==> src/rtl/ahb_apb_responder_if.sv <==
// AHB data-phase / APB bus bundle between the AHB master model, the responder and the APB peripherals.
// Handshake: an AHB transfer is accepted on the rising edge when Hready_in, Hready_out and an active Htrans
// (NONSEQ/SEQ) are all high; Hready_out low stretches the data phase, and APB completes on Psel & Penable.
interface ahb_apb_responder_if;
   logic        Hwrite;
   logic        Hready_in;
   logic [1:0]  Htrans;
   logic [31:0] Haddr;
   logic [31:0] Hwdata;
   logic        Hready_out;
   logic [1:0]  Hresp;
   logic [31:0] Hrdata;
   logic [31:0] Prdata;
   logic [2:0]  Pselx;
   logic        Penable;
   logic        Pwrite;
   logic [31:0] Paddr;
   logic [31:0] Pwdata;

   modport slave (
      input  Hwrite, Hready_in, Htrans, Haddr, Hwdata, Prdata,
      output Hready_out, Hresp, Hrdata, Pselx, Penable, Pwrite, Paddr, Pwdata
   );

   modport master (
      output Hwrite, Hready_in, Htrans, Haddr, Hwdata, Prdata,
      input  Hready_out, Hresp, Hrdata, Pselx, Penable, Pwrite, Paddr, Pwdata
   );
endinterface

==> src/rtl/ahb_apb_responder.sv <==
// AHB responder of the AHB-to-APB bridge: decodes three contiguous APB regions and runs
// the APB SETUP/ACCESS sequence, inserting AHB wait states and a two-cycle ERROR response.
module ahb_apb_responder #(
   parameter logic [31:0] SLV_BASE    = 32'h8000_0000,
   parameter int          REGION_BITS = 26
) (
   input  logic                 Hclk,
   input  logic                 Hreset,
   ahb_apb_responder_if.slave   bus,
   output logic [2:0]           state_dbg
);

   localparam int IW = 32 - REGION_BITS;
   localparam logic [IW-1:0] BASE_IDX = SLV_BASE[31:REGION_BITS];

   typedef enum logic [2:0] {
      IDLE   = 3'd0,
      WDATA  = 3'd1,
      SETUP  = 3'd2,
      ACCESS = 3'd3,
      ERR1   = 3'd4,
      ERR2   = 3'd5
   } state_t;

   state_t      state, next_state;
   logic [31:0] addr_r;
   logic        write_r;
   logic [31:0] pwdata_r;
   logic        hready;
   logic        active;
   logic        sample;
   logic [IW-1:0] in_idx;
   logic [IW-1:0] lat_idx;
   logic        in_range;
   logic [2:0]  sel_oh;

   assign active   = (bus.Htrans == 2'b10) || (bus.Htrans == 2'b11);
   assign sample   = bus.Hready_in & hready & active;
   assign in_idx   = bus.Haddr[31:REGION_BITS] - BASE_IDX;
   assign in_range = (in_idx < IW'(3));
   assign lat_idx  = addr_r[31:REGION_BITS] - BASE_IDX;

   always_ff @(posedge Hclk or posedge Hreset) begin
      if (Hreset) state <= IDLE;
      else        state <= next_state;
   end

   // IDLE, ACCESS and ERR2 all end with Hready_out high, so each can accept the next transfer.
   always_comb begin
      next_state = state;
      case (state)
         IDLE, ACCESS, ERR2: begin
            if (!sample)        next_state = IDLE;
            else if (!in_range) next_state = ERR1;
            else if (bus.Hwrite) next_state = WDATA;
            else                next_state = SETUP;
         end
         WDATA:   next_state = SETUP;
         SETUP:   next_state = ACCESS;
         ERR1:    next_state = ERR2;
         default: next_state = IDLE;
      endcase
   end

   // Paddr/Pwrite come straight from the latched address phase and hold between transfers.
   always_ff @(posedge Hclk or posedge Hreset) begin
      if (Hreset) begin
         addr_r   <= '0;
         write_r  <= 1'b0;
         pwdata_r <= '0;
      end else begin
         if (sample && in_range) begin
            addr_r  <= bus.Haddr;
            write_r <= bus.Hwrite;
         end
         if (state == WDATA) pwdata_r <= bus.Hwdata;
      end
   end

   always_comb begin
      sel_oh = 3'b000;
      case (lat_idx)
         IW'(0):  sel_oh = 3'b001;
         IW'(1):  sel_oh = 3'b010;
         IW'(2):  sel_oh = 3'b100;
         default: sel_oh = 3'b000;
      endcase
   end

   always_comb begin
      hready      = 1'b1;
      bus.Hresp   = 2'b00;
      bus.Pselx   = 3'b000;
      bus.Penable = 1'b0;
      bus.Hrdata  = '0;
      case (state)
         IDLE:  hready = 1'b1;
         WDATA: hready = 1'b0;
         SETUP: begin
            hready    = 1'b0;
            bus.Pselx = sel_oh;
         end
         ACCESS: begin
            hready      = 1'b1;
            bus.Pselx   = sel_oh;
            bus.Penable = 1'b1;
            if (!write_r) bus.Hrdata = bus.Prdata;
         end
         ERR1: begin
            hready    = 1'b0;
            bus.Hresp = 2'b01;
         end
         ERR2: begin
            hready    = 1'b1;
            bus.Hresp = 2'b01;
         end
         default: hready = 1'b1;
      endcase
   end

   assign bus.Hready_out = hready;
   assign bus.Paddr      = addr_r;
   assign bus.Pwrite     = write_r;
   assign bus.Pwdata     = pwdata_r;
   assign state_dbg      = state;

endmodule

==> src/flat_wrapper.sv <==
// flat-port wrapper written by rule: the top's interface ports become plain ports
module ahb_apb_responder_flat 
#(
   parameter logic [31:0] SLV_BASE    = 32'h8000_0000,
   parameter int          REGION_BITS = 26
)
  (Hclk, Hreset, state_dbg, bus_Hwrite, bus_Hready_in, bus_Htrans, bus_Haddr, bus_Hwdata, bus_Prdata, bus_Hready_out, bus_Hresp, bus_Hrdata, bus_Pselx, bus_Penable, bus_Pwrite, bus_Paddr, bus_Pwdata);
  ahb_apb_responder_if bus_i ();
  input  logic Hclk;
  input  logic Hreset;
  output logic [2:0] state_dbg;
  input wire logic [$bits(bus_i.Hwrite)-1:0] bus_Hwrite;
  input wire logic [$bits(bus_i.Hready_in)-1:0] bus_Hready_in;
  input wire logic [$bits(bus_i.Htrans)-1:0] bus_Htrans;
  input wire logic [$bits(bus_i.Haddr)-1:0] bus_Haddr;
  input wire logic [$bits(bus_i.Hwdata)-1:0] bus_Hwdata;
  input wire logic [$bits(bus_i.Prdata)-1:0] bus_Prdata;
  output wire logic [$bits(bus_i.Hready_out)-1:0] bus_Hready_out;
  output wire logic [$bits(bus_i.Hresp)-1:0] bus_Hresp;
  output wire logic [$bits(bus_i.Hrdata)-1:0] bus_Hrdata;
  output wire logic [$bits(bus_i.Pselx)-1:0] bus_Pselx;
  output wire logic [$bits(bus_i.Penable)-1:0] bus_Penable;
  output wire logic [$bits(bus_i.Pwrite)-1:0] bus_Pwrite;
  output wire logic [$bits(bus_i.Paddr)-1:0] bus_Paddr;
  output wire logic [$bits(bus_i.Pwdata)-1:0] bus_Pwdata;
  assign bus_i.Hwrite = bus_Hwrite;
  assign bus_i.Hready_in = bus_Hready_in;
  assign bus_i.Htrans = bus_Htrans;
  assign bus_i.Haddr = bus_Haddr;
  assign bus_i.Hwdata = bus_Hwdata;
  assign bus_i.Prdata = bus_Prdata;
  assign bus_Hready_out = bus_i.Hready_out;
  assign bus_Hresp = bus_i.Hresp;
  assign bus_Hrdata = bus_i.Hrdata;
  assign bus_Pselx = bus_i.Pselx;
  assign bus_Penable = bus_i.Penable;
  assign bus_Pwrite = bus_i.Pwrite;
  assign bus_Paddr = bus_i.Paddr;
  assign bus_Pwdata = bus_i.Pwdata;
  ahb_apb_responder #(.SLV_BASE(SLV_BASE), .REGION_BITS(REGION_BITS)) u_core (.Hclk(Hclk), .Hreset(Hreset), .bus(bus_i), .state_dbg(state_dbg));
endmodule
==> config.mk <==
export PLATFORM = asap7
export DESIGN_NAME = ahb_apb_responder_flat
export DESIGN_NICKNAME = d
export VERILOG_FILES = /design/src/rtl/ahb_apb_responder_if.sv /design/src/rtl/ahb_apb_responder.sv /design/src/flat_wrapper.sv
export SDC_FILE = /design/constraint.sdc
export NUM_CORES = 1
export LEC_CHECK = 0
export ABC_AREA = 1
export BUFFER_PORTS_ARGS = -buffer_cell BUFx2_ASAP7_75t_R
export CAP_MARGIN = 25
export CORE_MARGIN = 1
export CORE_UTILIZATION = 41
export CORNER = TC
export DETAILED_ROUTE_END_ITERATION = 10
export PLACE_DENSITY = 0.79
export SLEW_MARGIN = 10
export SYNTH_ARGS = -nofsm -noshare
export SYNTH_HDL_FRONTEND = slang
export SYNTH_SLANG_ARGS = --single-unit
==> constraint.sdc <==
# times in ps, capacitances in fF
create_clock -name Hclk -period 568 [get_ports Hclk]
set_clock_uncertainty 10 [all_clocks]
set_input_delay 113.6 -clock Hclk [delete_from_list [all_inputs] [get_ports Hclk]]
set_output_delay 113.6 -clock Hclk [all_outputs]
set_load 5 [all_outputs]
# Yosys cells after proc, flatten, opt, wreduce, memory -nomap -nowiden
# Index checks and enable logic that the tools add are counted.
[op_classes]
eq_ne = 9
reduce_logical = 8
muxes = 11
order_cmp = 1
bitwise_logic = 2
addsub = 2
[ops]
columns = ["operator", "count"]
rows = [
  ["$mux W32", 2],
  ["$pmux W3 S4", 1],
  ["$sub A6 B6 Y6 const B", 2],
  ["$mux W3", 3],
  ["$pmux W3 S3", 1],
  ["$eq A3 B2 Y1 const B", 2],
  ["$eq A3 B3 Y1 const B", 2],
  ["$eq A6 B1 Y1 const B", 1],
  ["$eq A6 B2 Y1 const B", 1],
  ["$logic_not A6 Y1", 1],
  ["$lt A6 B2 Y1 const B", 1],
  ["$reduce_or A3 Y1", 2],
  ["$eq A2 B2 Y1 const B", 2],
  ["$reduce_or A2 Y1", 2],
  ["$eq A3 B1 Y1 const B", 1],
  ["$logic_not A3 Y1", 1],
  ["$mux W1", 3],
  ["$and A1 B1 Y1", 2],
  ["$mux W2", 1],
  ["$logic_and A1 B1 Y1", 1],
  ["$logic_or A1 B1 Y1", 1],
]
[word_totals]
in_bits = 102
out_inout_bits = 107
word_cells = 37
register_bits = 68

# Depth between registers and ports, before layout
# Gate-level depths: netlist (run 1).
[logic_depth]
word_depth = 7
mapped_depth = 7
ltp_nobuf = 6

# Worst setup path before layout (run 1)
# OpenSTA, ideal clock, no wires.
[synth_timing]
path_kind = "register to output"
start = "register u_core.state[1] (netlist: u_core.state_dbg[1])"
end = "output bus_Hrdata[18]"
path_slack_ps = 200.5
arrival_time_ps = 243.9
path_buffers = 1
required_ps = 444.4
stages_incl_launch_ff = 5
path_cell_list = "DFFASRHQNx1 INVx1 AND3x4 BUFx4f AND3x1"
[synth_via]
elab_chain_cells = 2
[synth_lines]
columns = ["element", "line", "rtl"]
rows = [
  ["start, declared", "ahb_apb_responder.sv:25", "state_t state, next_state;"],
  ["start signal, assigned", "ahb_apb_responder.sv:45", "else state <= next_state;"],
  ["$eq A3 B2 Y1", "ahb_apb_responder.sv:96", "case (state)"],
  ["$mux W32", "ahb_apb_responder.sv:96", ""],
  ["end, declared", "flat_wrapper.sv:20", "output wire logic [$bits(bus_i.Hrdata)-1:0] bus_Hrdata;"],
]
# Every way passes these cells.

# Worst setup path after layout (run 1)
[layout_timing]
start = "register u_core.state[0] (netlist: u_core.state_dbg[0])"
end = "output bus_Hrdata[10]"
# Same word-level chain as after synthesis.

==> key figures, run 1 <==
Outcome
  • Outcome: complete, no violations

STA
  • Top achievable clock speed: around 2.3 GHz
  • Final Max Tran Viols: 0
  • Final min period: 441 ps
  • Setup TNS: 0 ps
  • Final hold violation count: 0
  • Max_slew headroom: 35.9%
  • Setup violators final: 0
  • Slew @ Worst Pin: a little over 200 ps
  • RSZ-0062 raised after global routing: no
  • Part of the cycle the worst path needs: between 70% and 80%

Yosys
  • Flops & latches, synth: roughly 70
  • Post-synth cell types: 23
  • Synth Cell Area: 54.4 um2
  • Avg Cell Area, Syn: approximately 0.14 um2
  • Yosys warning count: 1
  • Sequential area share after synthesis: between 40% and 50%
  • Syn Inst Count: 390

Detailed routing
  • Via-to-Cell Ratio: approximately 6
  • Drt first pass iters: 4
  • M2 WL: between 400 and 500 um
  • Antenna viol nets, final: 0
  • Drt wl/cell: around 1.8 um
  • Top Layer Used: M5
  • # DRC: 0
  • M3 WL: 566 um
  • Via count: ~4.4k
  • Routed WL: roughly 1300 um
  • Routed wl M4: about 190 um
  • Initial DRC Count: 127

Pwr
  • VDD IR max: 0.00375 V
  • P per Cell Area: 11,100 mW/mm2
  • P_leak: just over 50 nW
  • Total power: between 0.0008 and 0.0009 W

Clocking
  • Resized Gates After CTS: 0
  • Total clock sinks: 68
  • H-tree Lvls: 3
  • TritonCTS Buffers: 9
  • Hold_buf cts: 0
  • Worst-Skew Late Latency: 63 ps
  • Post-CTS Setup Bufs: 0
  • Max Root-Sink Buffers: 2
  • Worst-path clk slew: 24 ps
  • CTS tree: built
  • Clock root buffer master: BUFx4

Place
  • HPWL after detailed placement: just over 1000 um
  • Port Buffers: 206
  • Final Wtd Congestion: 0.588

Floorplanning
  • Die X: about 14 um
  • Die Height: between 10 and 15 um
  • Area of the core: roughly 130 um2
  • I/O Pins: ~210
  • Area of the die: ~180 um2
  • Cell Rows: 42
  • Starting Density: between 40% and 50%

Cells and area
  • Most common cell after layout, fill and taps aside: BUFx2
  • Most frequent cells in the layout: 206 x BUFx2, 71 x INVx1, 68 x DFFASRHQNx1, 68 x TIEHIx1, 39 x NOR2x1
  • Final nets: 755
  • Diodes inserted: 0
  • Syn-to-layout area delta: 37.6%
  • Share of layout cells above drive strength 1: 36.0%
  • Area of the multi-input gates: 23.0 um2
  • Register area: approximately 26 um2
  • Fill cell count: 688

GRT
  • Grt ovf: 0
  • Vias in the first global route: 4,262
  • Largest net degree at the start of global routing: 66
  • Total GRT Usage: 8.52%
  • First-pass GRT wire length: ~2000 um

Job
  • Number of max-cap violations: 0

Critical path
  • Crit. End Element: primary output
  • Worst setup SP type: flip-flop
  • CP required: roughly 440 ps
  • Arrival @ worst endpoint: about 320 ps
  • Worst Path Class, Setup: reg2out
  • Worst Path Max Fanout: 33

Worst hold path
  • Hold WC Path Type: reg2reg
## power by group
| group | switching [W] | leakage [nW] | internal (W) |
|---|---|---|---|
| sequential | 0.0000465 | 11.0 | 0.000211 |
| clock | 0.0000572 | 2.04 | 0.0000415 |
| combinational | 0.000319 | 38.5 | 0.000153 |
| total | 0.000423 | 51.6 | 0.000405 |
## per-stage QoR
stage	instance area (um2)	std cells	util [%]	setup slack (ps)	hold slack (ps)
final	74.9	742	57.7	127	56.2
after global routing	74.9	742	57.7	116	52.5
after global placement	73.0	726	56.2	151	55.8
after floorplan	57.3	457	-	201	50.7
after CTS	74.9	742	57.7	128	55.3
after detailed placement	73.0	726	56.2	146	57.0
## final cells by class
| type | count | share of cell area [%] |
|---|---|---|
| Sequential cell | 68 | 34.4 |
| Multi-Input combinational cell | 221 | 30.8 |
| Timing Repair Buffer | 212 | 20.8 |
| Inverter | 72 | 4.23 |
| Tie cell | 69 | 4.03 |
| Tap cell | 84 | 3.27 |
| Clock buffer | 10 | 1.50 |
| Clock inverter | 6 | 1.01 |
## Yosys cell counts, drive strengths merged
cell	instances	share of area (%)
DFFASRHQN	68	47
OAI21	32	6.9
BUF	27	4.3
NAND2	39	6.5
AND2	1	0.16
NAND3	30	8.8
INV	72	5.8
OA21	1	0.19
AO21	33	5.3
NOR2	41	6.8
AOI21	2	0.43
OR3	1	0.16
XOR2	1	0.29
NOR3	1	0.29
TIELO	1	0.080
AND3	39	6.5
TIEHI	1	0.080
## layer usage
layer,global-route usage (%),vias to the layer above
M2,18.1,2267
M5,4.09,0
M6,0,0
M3,15.7,325
M7,0,-
M4,4.50,100
M1,-,1668
## final timing paths
kind / from / endpoint / slack, ps / cells past startpoint
max: u_core.state_dbg[0] / bus_Hrdata[10] / 127 / 4
min: u_core.bus.Paddr[0] / u_core.bus.Paddr[0] / 56 / 3
max reg2reg: u_core.state_dbg[2] / u_core.bus.Paddr[30] / 215 / 5
min in group asynchronous: Hreset / u_core.bus.Pwdata[20] / 70 / 2
max in group asynchronous: Hreset / u_core.state_dbg[1] / 360 / 3
min reg2reg: u_core.bus.Paddr[0] / u_core.bus.Paddr[0] / 56 / 3
## logic make-up after synthesis
| family | synth area share [%] |
|---|---|
| AND/OR/NAND/NOR | 29.2 |
| other | 0.161 |
| XOR/XNOR | 0.295 |
| flip-flops | 47.4 |
| AO/OA/AOI/OAI | 12.8 |
| buffers and inverters | 10.1 |
## critical path, stage by stage, from the launching register on
cell	delay (ps)
DFFASRHQNx1	96
INVx1	29
AND3x4	53
AND3x1	36
BUFx2	29
## sequential cells by signal (all words and copies together) (netlist names)
register	cells
u_core.bus.Pwrite	1
u_core.bus.Paddr	32
u_core.bus.Pwdata	32
u_core.state_dbg	3
No activity file was read; power rests on OpenSTA's default activity.
==> run 2: changes to the inputs <==
PLACE_DENSITY = 0.82   (was 0.79)
clock period = 370 ps   (was 568 ps; I/O delays follow)
==> key figures, run 2 (synthesis results as in run 1) <==
STA
  • Setup TNS: 0 ps
  • Part of the cycle the worst path needs: 96.3%
  • Setup violators final: 0
  • Top achievable clock speed: roughly 2.8 GHz
  • RSZ-0062 raised after global routing: no
  • Max_slew headroom: roughly three fifths
  • Final hold violation count: 0
  • Final Max Tran Viols: 0
  • Final min period: 356 ps
  • Slew @ Worst Pin: between 100 and 150 ps
  • Post-route setup slack: between 10 and 15 ps

Outcome
  • Outcome: complete, no violations

Floorplanning
  • Cell Rows: 42
  • Die Height: 13.5 um
  • Area of the die: ~180 um2
  • Starting Density: approximately two fifths
  • I/O Pins: around 210
  • Area of the core: 130 um2
  • Die X: approximately 14 um

Worst hold path
  • Hold_sp: bus_Hwdata[29]
  • Hold WC Path Type: in2reg

Pwr
  • P per Cell Area: about 17,000 mW/mm2
  • P_leak: roughly 53 nW
  • VDD IR max: ~0.0053 V
  • Total power: 0.00129 W

GRT
  • Total GRT Usage: around 8.7%
  • Vias in the first global route: 4,335
  • Grt ovf: 0
  • First-pass GRT wire length: approximately 2000 um
  • Largest net degree at the start of global routing: 65

Clocking
  • Clock root buffer master: BUFx4
  • CTS tree: built
  • Total clock sinks: about 70
  • Worst-path clk slew: between 20 and 30 ps
  • Worst-Skew Late Latency: 62 ps
  • Hold_buf cts: 0
  • TritonCTS Buffers: 9
  • H-tree Lvls: 3
  • Max Root-Sink Buffers: 2

Critical path
  • Worst path max stage delay: slightly below 70 ps
  • Worst Path Class, Setup: reg2out
  • Reg-to-Reg End: u_core.bus.Paddr[29]
  • Slowest CP cell: DFFASRHQNx1
  • CP required: 286 ps
  • Worst reg2reg path startpoint: u_core.state_dbg[2]
  • Arrival @ worst endpoint: between 200 and 300 ps
  • Critical path, cell by cell: BUFx3 > NOR2x1 > AND3x1 > AND3x1 > BUFx2
  • Cell mode on critical path: AND3x1
  • Setup crit end: bus_Pselx[2]
  • Crit. End Element: primary output
  • Reg2reg path depth: 7
  • Worst Path Max Fanout: 4
  • Setup slack, reg-to-reg: 67 ps
  • Worst setup SP type: flip-flop
  • CP startpoint: u_core.state_dbg[1]

Cells and area
  • Most frequent cells in the layout: 206 x BUFx2, 70 x INVx1, 68 x DFFASRHQNx1, 68 x TIEHIx1, 39 x NOR2x1
  • Share of layout cells above drive strength 1: 36.7%
  • Most common cell after layout, fill and taps aside: BUFx2
  • Diodes inserted: 0
  • Final nets: 760
  • Syn-to-layout area delta: 38.8%
  • Final core occ: between 50% and 60%

Detailed routing
  • Drt first pass iters: 3
  • Routed WL: roughly 1300 um
  • Drt wl/cell: between 1.5 and 2 um
  • Via-to-Cell Ratio: about 5.8
  • Initial DRC Count: between 100 and 150
  • # DRC: 0
  • Antenna viol nets, final: 0
  • Via count: ~4.3k

Job
  • Number of max-cap violations: 0

Place
  • Port Buffers: just over 200
  • Pre-CTS WS: approximately 69 ps
  • Final Wtd Congestion: about 0.6
  • HPWL after detailed placement: between 1000 and 1500 um
==> run 2: cell count changes in the layout (fill, tap and decap cells not counted), sizes merged <==
cell     previous run  this run
INV                77        78
BUF               222       227
CKINVDC             1         0
==> run 2: through the flow <==
step | hold slack, ps | instance area (um2) | instances
2_1_floorplan | 50.7 | 57.3 | 457
3_3_place_gp | 55.7 | 73.7 | 730
3_5_place_dp | 57.4 | 73.7 | 730
4_1_cts | 16.7 | 75.5 | 747
5_1_grt | 13.4 | 75.5 | 747
6_report | 17.5 | 75.5 | 747
==> run 2: power breakdown <==
group / internal (W) / total (W) / switching [W] / leakage (nW)
combinational: 0.000252 / 0.000758 / 0.000506 / 40.0
clock: 0.0000640 / 0.000151 / 0.0000871 / 2.07
sequential: 0.000324 / 0.000381 / 0.0000576 / 11.0
==> run 2: worst max-delay path, delay by kind of cell (launching register included) <==
kind / cells / cell delay (ps)
buf+inv: 2 / 60
flops: 1 / 68
simple gates: 3 / 81
==> run 2: how the worst min path moves through the flow <==
stage,endpoint,slack (ps),cells after the start
2_1_floorplan,u_core.bus.Paddr[30],51,1
3_3_place_gp,u_core.bus.Paddr[30],56,1
3_5_place_dp,u_core.bus.Paddr[15],57,3
4_1_cts,u_core.bus.Pwdata[21],17,2
5_1_grt,u_core.bus.Pwdata[25],13,2
6_report,u_core.bus.Pwdata[29],18,2
==> run 2: cell type report <==
class / instances / area [um2]
clock buffer: 10 / 1.12
clock inverter: 6 / 0.569
fill: 666 / 54.4
inverter: 72 / 3.18
multi-input combinational: 221 / 23.0
sequential: 68 / 25.8
tap: 84 / 2.45
tie: 69 / 3.02
timing repair buffer: 217 / 16.3
==> run 2: repair_timing <==
| action | CTS | global route |
|---|---|---|
| endpoints found under the hold margin | 0 | 0 |
| setup buffers | 1 | 0 |
| setup endpoints to repair | 3 | 18 |
| resized for setup | 0 | 1 |
==> run 2: per-layer routing <==
metal,routed length [um],GRT usage (%),share of wire (%),vias to the layer above
M1,-,-,-,1678
M6,0,0,0,0
M3,596,16.4,46,322
M5,86,3.83,6.6,0
M2,420,18.0,32,2236
M4,191,4.79,15,96
M7,0,0,0,-
==> run 3: changes to the inputs <==
BUFFER_PORTS_ARGS = unset   (was -buffer_cell BUFx2_ASAP7_75t_R)
DONT_BUFFER_PORTS = 1   (was unset)
PLACE_DENSITY = 0.67   (was 0.82)
==> key figures, run 3 (synthesis results as in run 1) <==
Place
  • Pre-CTS WS: approximately 77 ps
  • HPWL after detailed placement: around 900 um
  • Cells after DPL: 530
  • Final Wtd Congestion: ~0.61
  • Port Buffers: 0
  • Area of placed instances: around 60 um2

Critical path
  • Arrival @ worst endpoint: about 260 ps
  • Worst Path Class, Setup: reg2out
  • Worst Path Max Fanout: 5
  • CP required: between 200 and 300 ps
  • Worst setup SP type: flip-flop
  • Crit. End Element: primary output

Outcome
  • Outcome: complete, no violations

Cells and area
  • Syn-to-layout area delta: 18.8%
  • Layout Cells excl Fill: ~600
  • Design Area, Final: 64.6 um2
  • Most common cell after layout, fill and taps aside: INVx1
  • Fill cell count: 629
  • Share of layout cells above drive strength 1: 18.1%
  • Diodes inserted: 0
  • Final nets: 611
  • Most frequent cells in the layout: 71 x INVx1, 68 x DFFASRHQNx1, 68 x TIEHIx1

Clocking
  • Total clock sinks: 68
  • Worst-path clk slew: about 24 ps
  • Clock root buffer master: BUFx4
  • Resized Gates After CTS: 0
  • H-tree Lvls: 3
  • Max Root-Sink Buffers: 2
  • CTS tree: built
  • TritonCTS Buffers: 9
  • Worst-Skew Late Latency: between 60 and 70 ps

GRT
  • GR Util M2: 14.6%
  • First-pass GRT wire length: about 1700 um
  • Vias in the first global route: 3,375
  • Total GRT Usage: roughly 7.5%
  • Largest net degree at the start of global routing: 66
  • Grt ovf: 0
  • M4 usage: 6.09%
  • M3 Usage GRT: between 10 and 15%
  • Most Crowded Layer GR: M2

Detailed routing
  • Via-to-Cell Ratio: around 6.3
  • Routed WL: around 1200 um
  • Drt wl/cell: 1.96 um
  • Drt first pass iters: 4
  • Initial DRC Count: 136
  • Via count: ~3.8k
  • Antenna viol nets, final: 0
  • # DRC: 0

STA
  • Setup TNS: 0 ps
  • Final min period: roughly 350 ps
  • Part of the cycle the worst path needs: between 90 and 100%
  • Slew @ Worst Pin: 152 ps
  • Final Max Tran Viols: 0
  • Max_slew headroom: about 53%
  • RSZ-0062 raised after global routing: no
  • Setup violators final: 0
  • Top achievable clock speed: 2.89 GHz
  • Post-route setup slack: 24.4 ps
  • Final hold violation count: 0

Floorplanning
  • Starting Density: 41.9%
  • Cell Rows: 42
  • Die Height: 13.5 um
  • Die X: between 10 and 15 um
  • I/O Pins: about 210
  • Area of the core: roughly 130 um2
  • Area of the die: ~180 um2

Worst hold path
  • Hold WC Path Type: in2reg

Pwr
  • P_leak: between 30 and 40 nW
  • P per Cell Area: approximately 18,000 mW/mm2
  • VDD IR max: about 0.007 V

Job
  • Number of max-cap violations: 0
-- run 3: cell types whose count changed in the layout (fill, tap and decap cells not counted), moves of 2 or more --
cell    change
INVx3       +2
BUFx2     -156
BUFx3       +9
BUFx6f      -2
-- run 3: where the power goes --
part           internal [W]  switching, W
Sequential         0.000323     0.0000523
Combinational      0.000170      0.000483
Clock             0.0000533     0.0000872
Total              0.000547      0.000623
-- run 3: worst paths after layout --
| check | start | end | slack [ps] | depth (start not counted) |
|---|---|---|---|---|
| min in group asynchronous | Hreset | u_core.bus.Pwdata[19] | 9 | 1 |
| worst min-delay path | bus_Haddr[4] | u_core.bus.Paddr[4] | 3 | 2 |
| worst max-delay path | u_core.state_dbg[2] | bus_Pselx[0] | 24 | 5 |
| worst max register to register | u_core.state_dbg[2] | u_core.bus.Paddr[28] | 75 | 8 |
| worst min register to register | u_core.bus.Paddr[30] | u_core.bus.Paddr[30] | 54 | 1 |
| max in group asynchronous | Hreset | u_core.bus.Paddr[21] | 238 | 2 |
-- run 3: routing by layer --
layer | vias up | wire [um] | share of wire (%)
M6 | 0 | 0 | 0
M5 | 2 | 75 | 6.4
M7 | - | 0 | 0
M2 | 1969 | 365 | 31
M4 | 91 | 210 | 18
M1 | 1380 | - | -
M3 | 319 | 523 | 45
-- run 3: what timing repair did --
action                                  in CTS  in global routing
endpoints found under the hold margin        9                 41
hold buffers                                 9                 41
endpoints found under the setup margin       0                  3
setup buffers                                0                  2
-- run 3: final cells by class --
type                    instances  area, um2  share of cell area (%)
well taps                      84       2.45                    3.79
tie cells                      69       3.02                    4.67
flip-flops and latches         68       25.8                    39.9
inverters                      72       3.16                    4.90
repair buffers                 68       5.45                    8.44
multi-input cells             221       23.0                    35.6
clock inverters                 7      0.816                    1.26
clock buffers                   9      0.919                    1.42
-- run 3: through the flow --
stage / hold slack (ps) / total power, W / util (%)
floorplan: 50.7 / 0.000982 / -
CTS: 0.0724 / 0.00116 / 47.3
global route: 0.241 / 0.00121 / 49.8
detailed placement: 55.6 / 0.00102 / 45.5
finish: 3.10 / 0.00117 / 49.8
global placement: 55.0 / 0.00102 / 45.5
-- run 3: critical path, cell delays in order (launching register included) --
cell,delay (ps)
DFFASRHQNx1,57
BUFx3,26
INVx1,15
NOR2x1,17
AND3x1,34
AND3x1,49
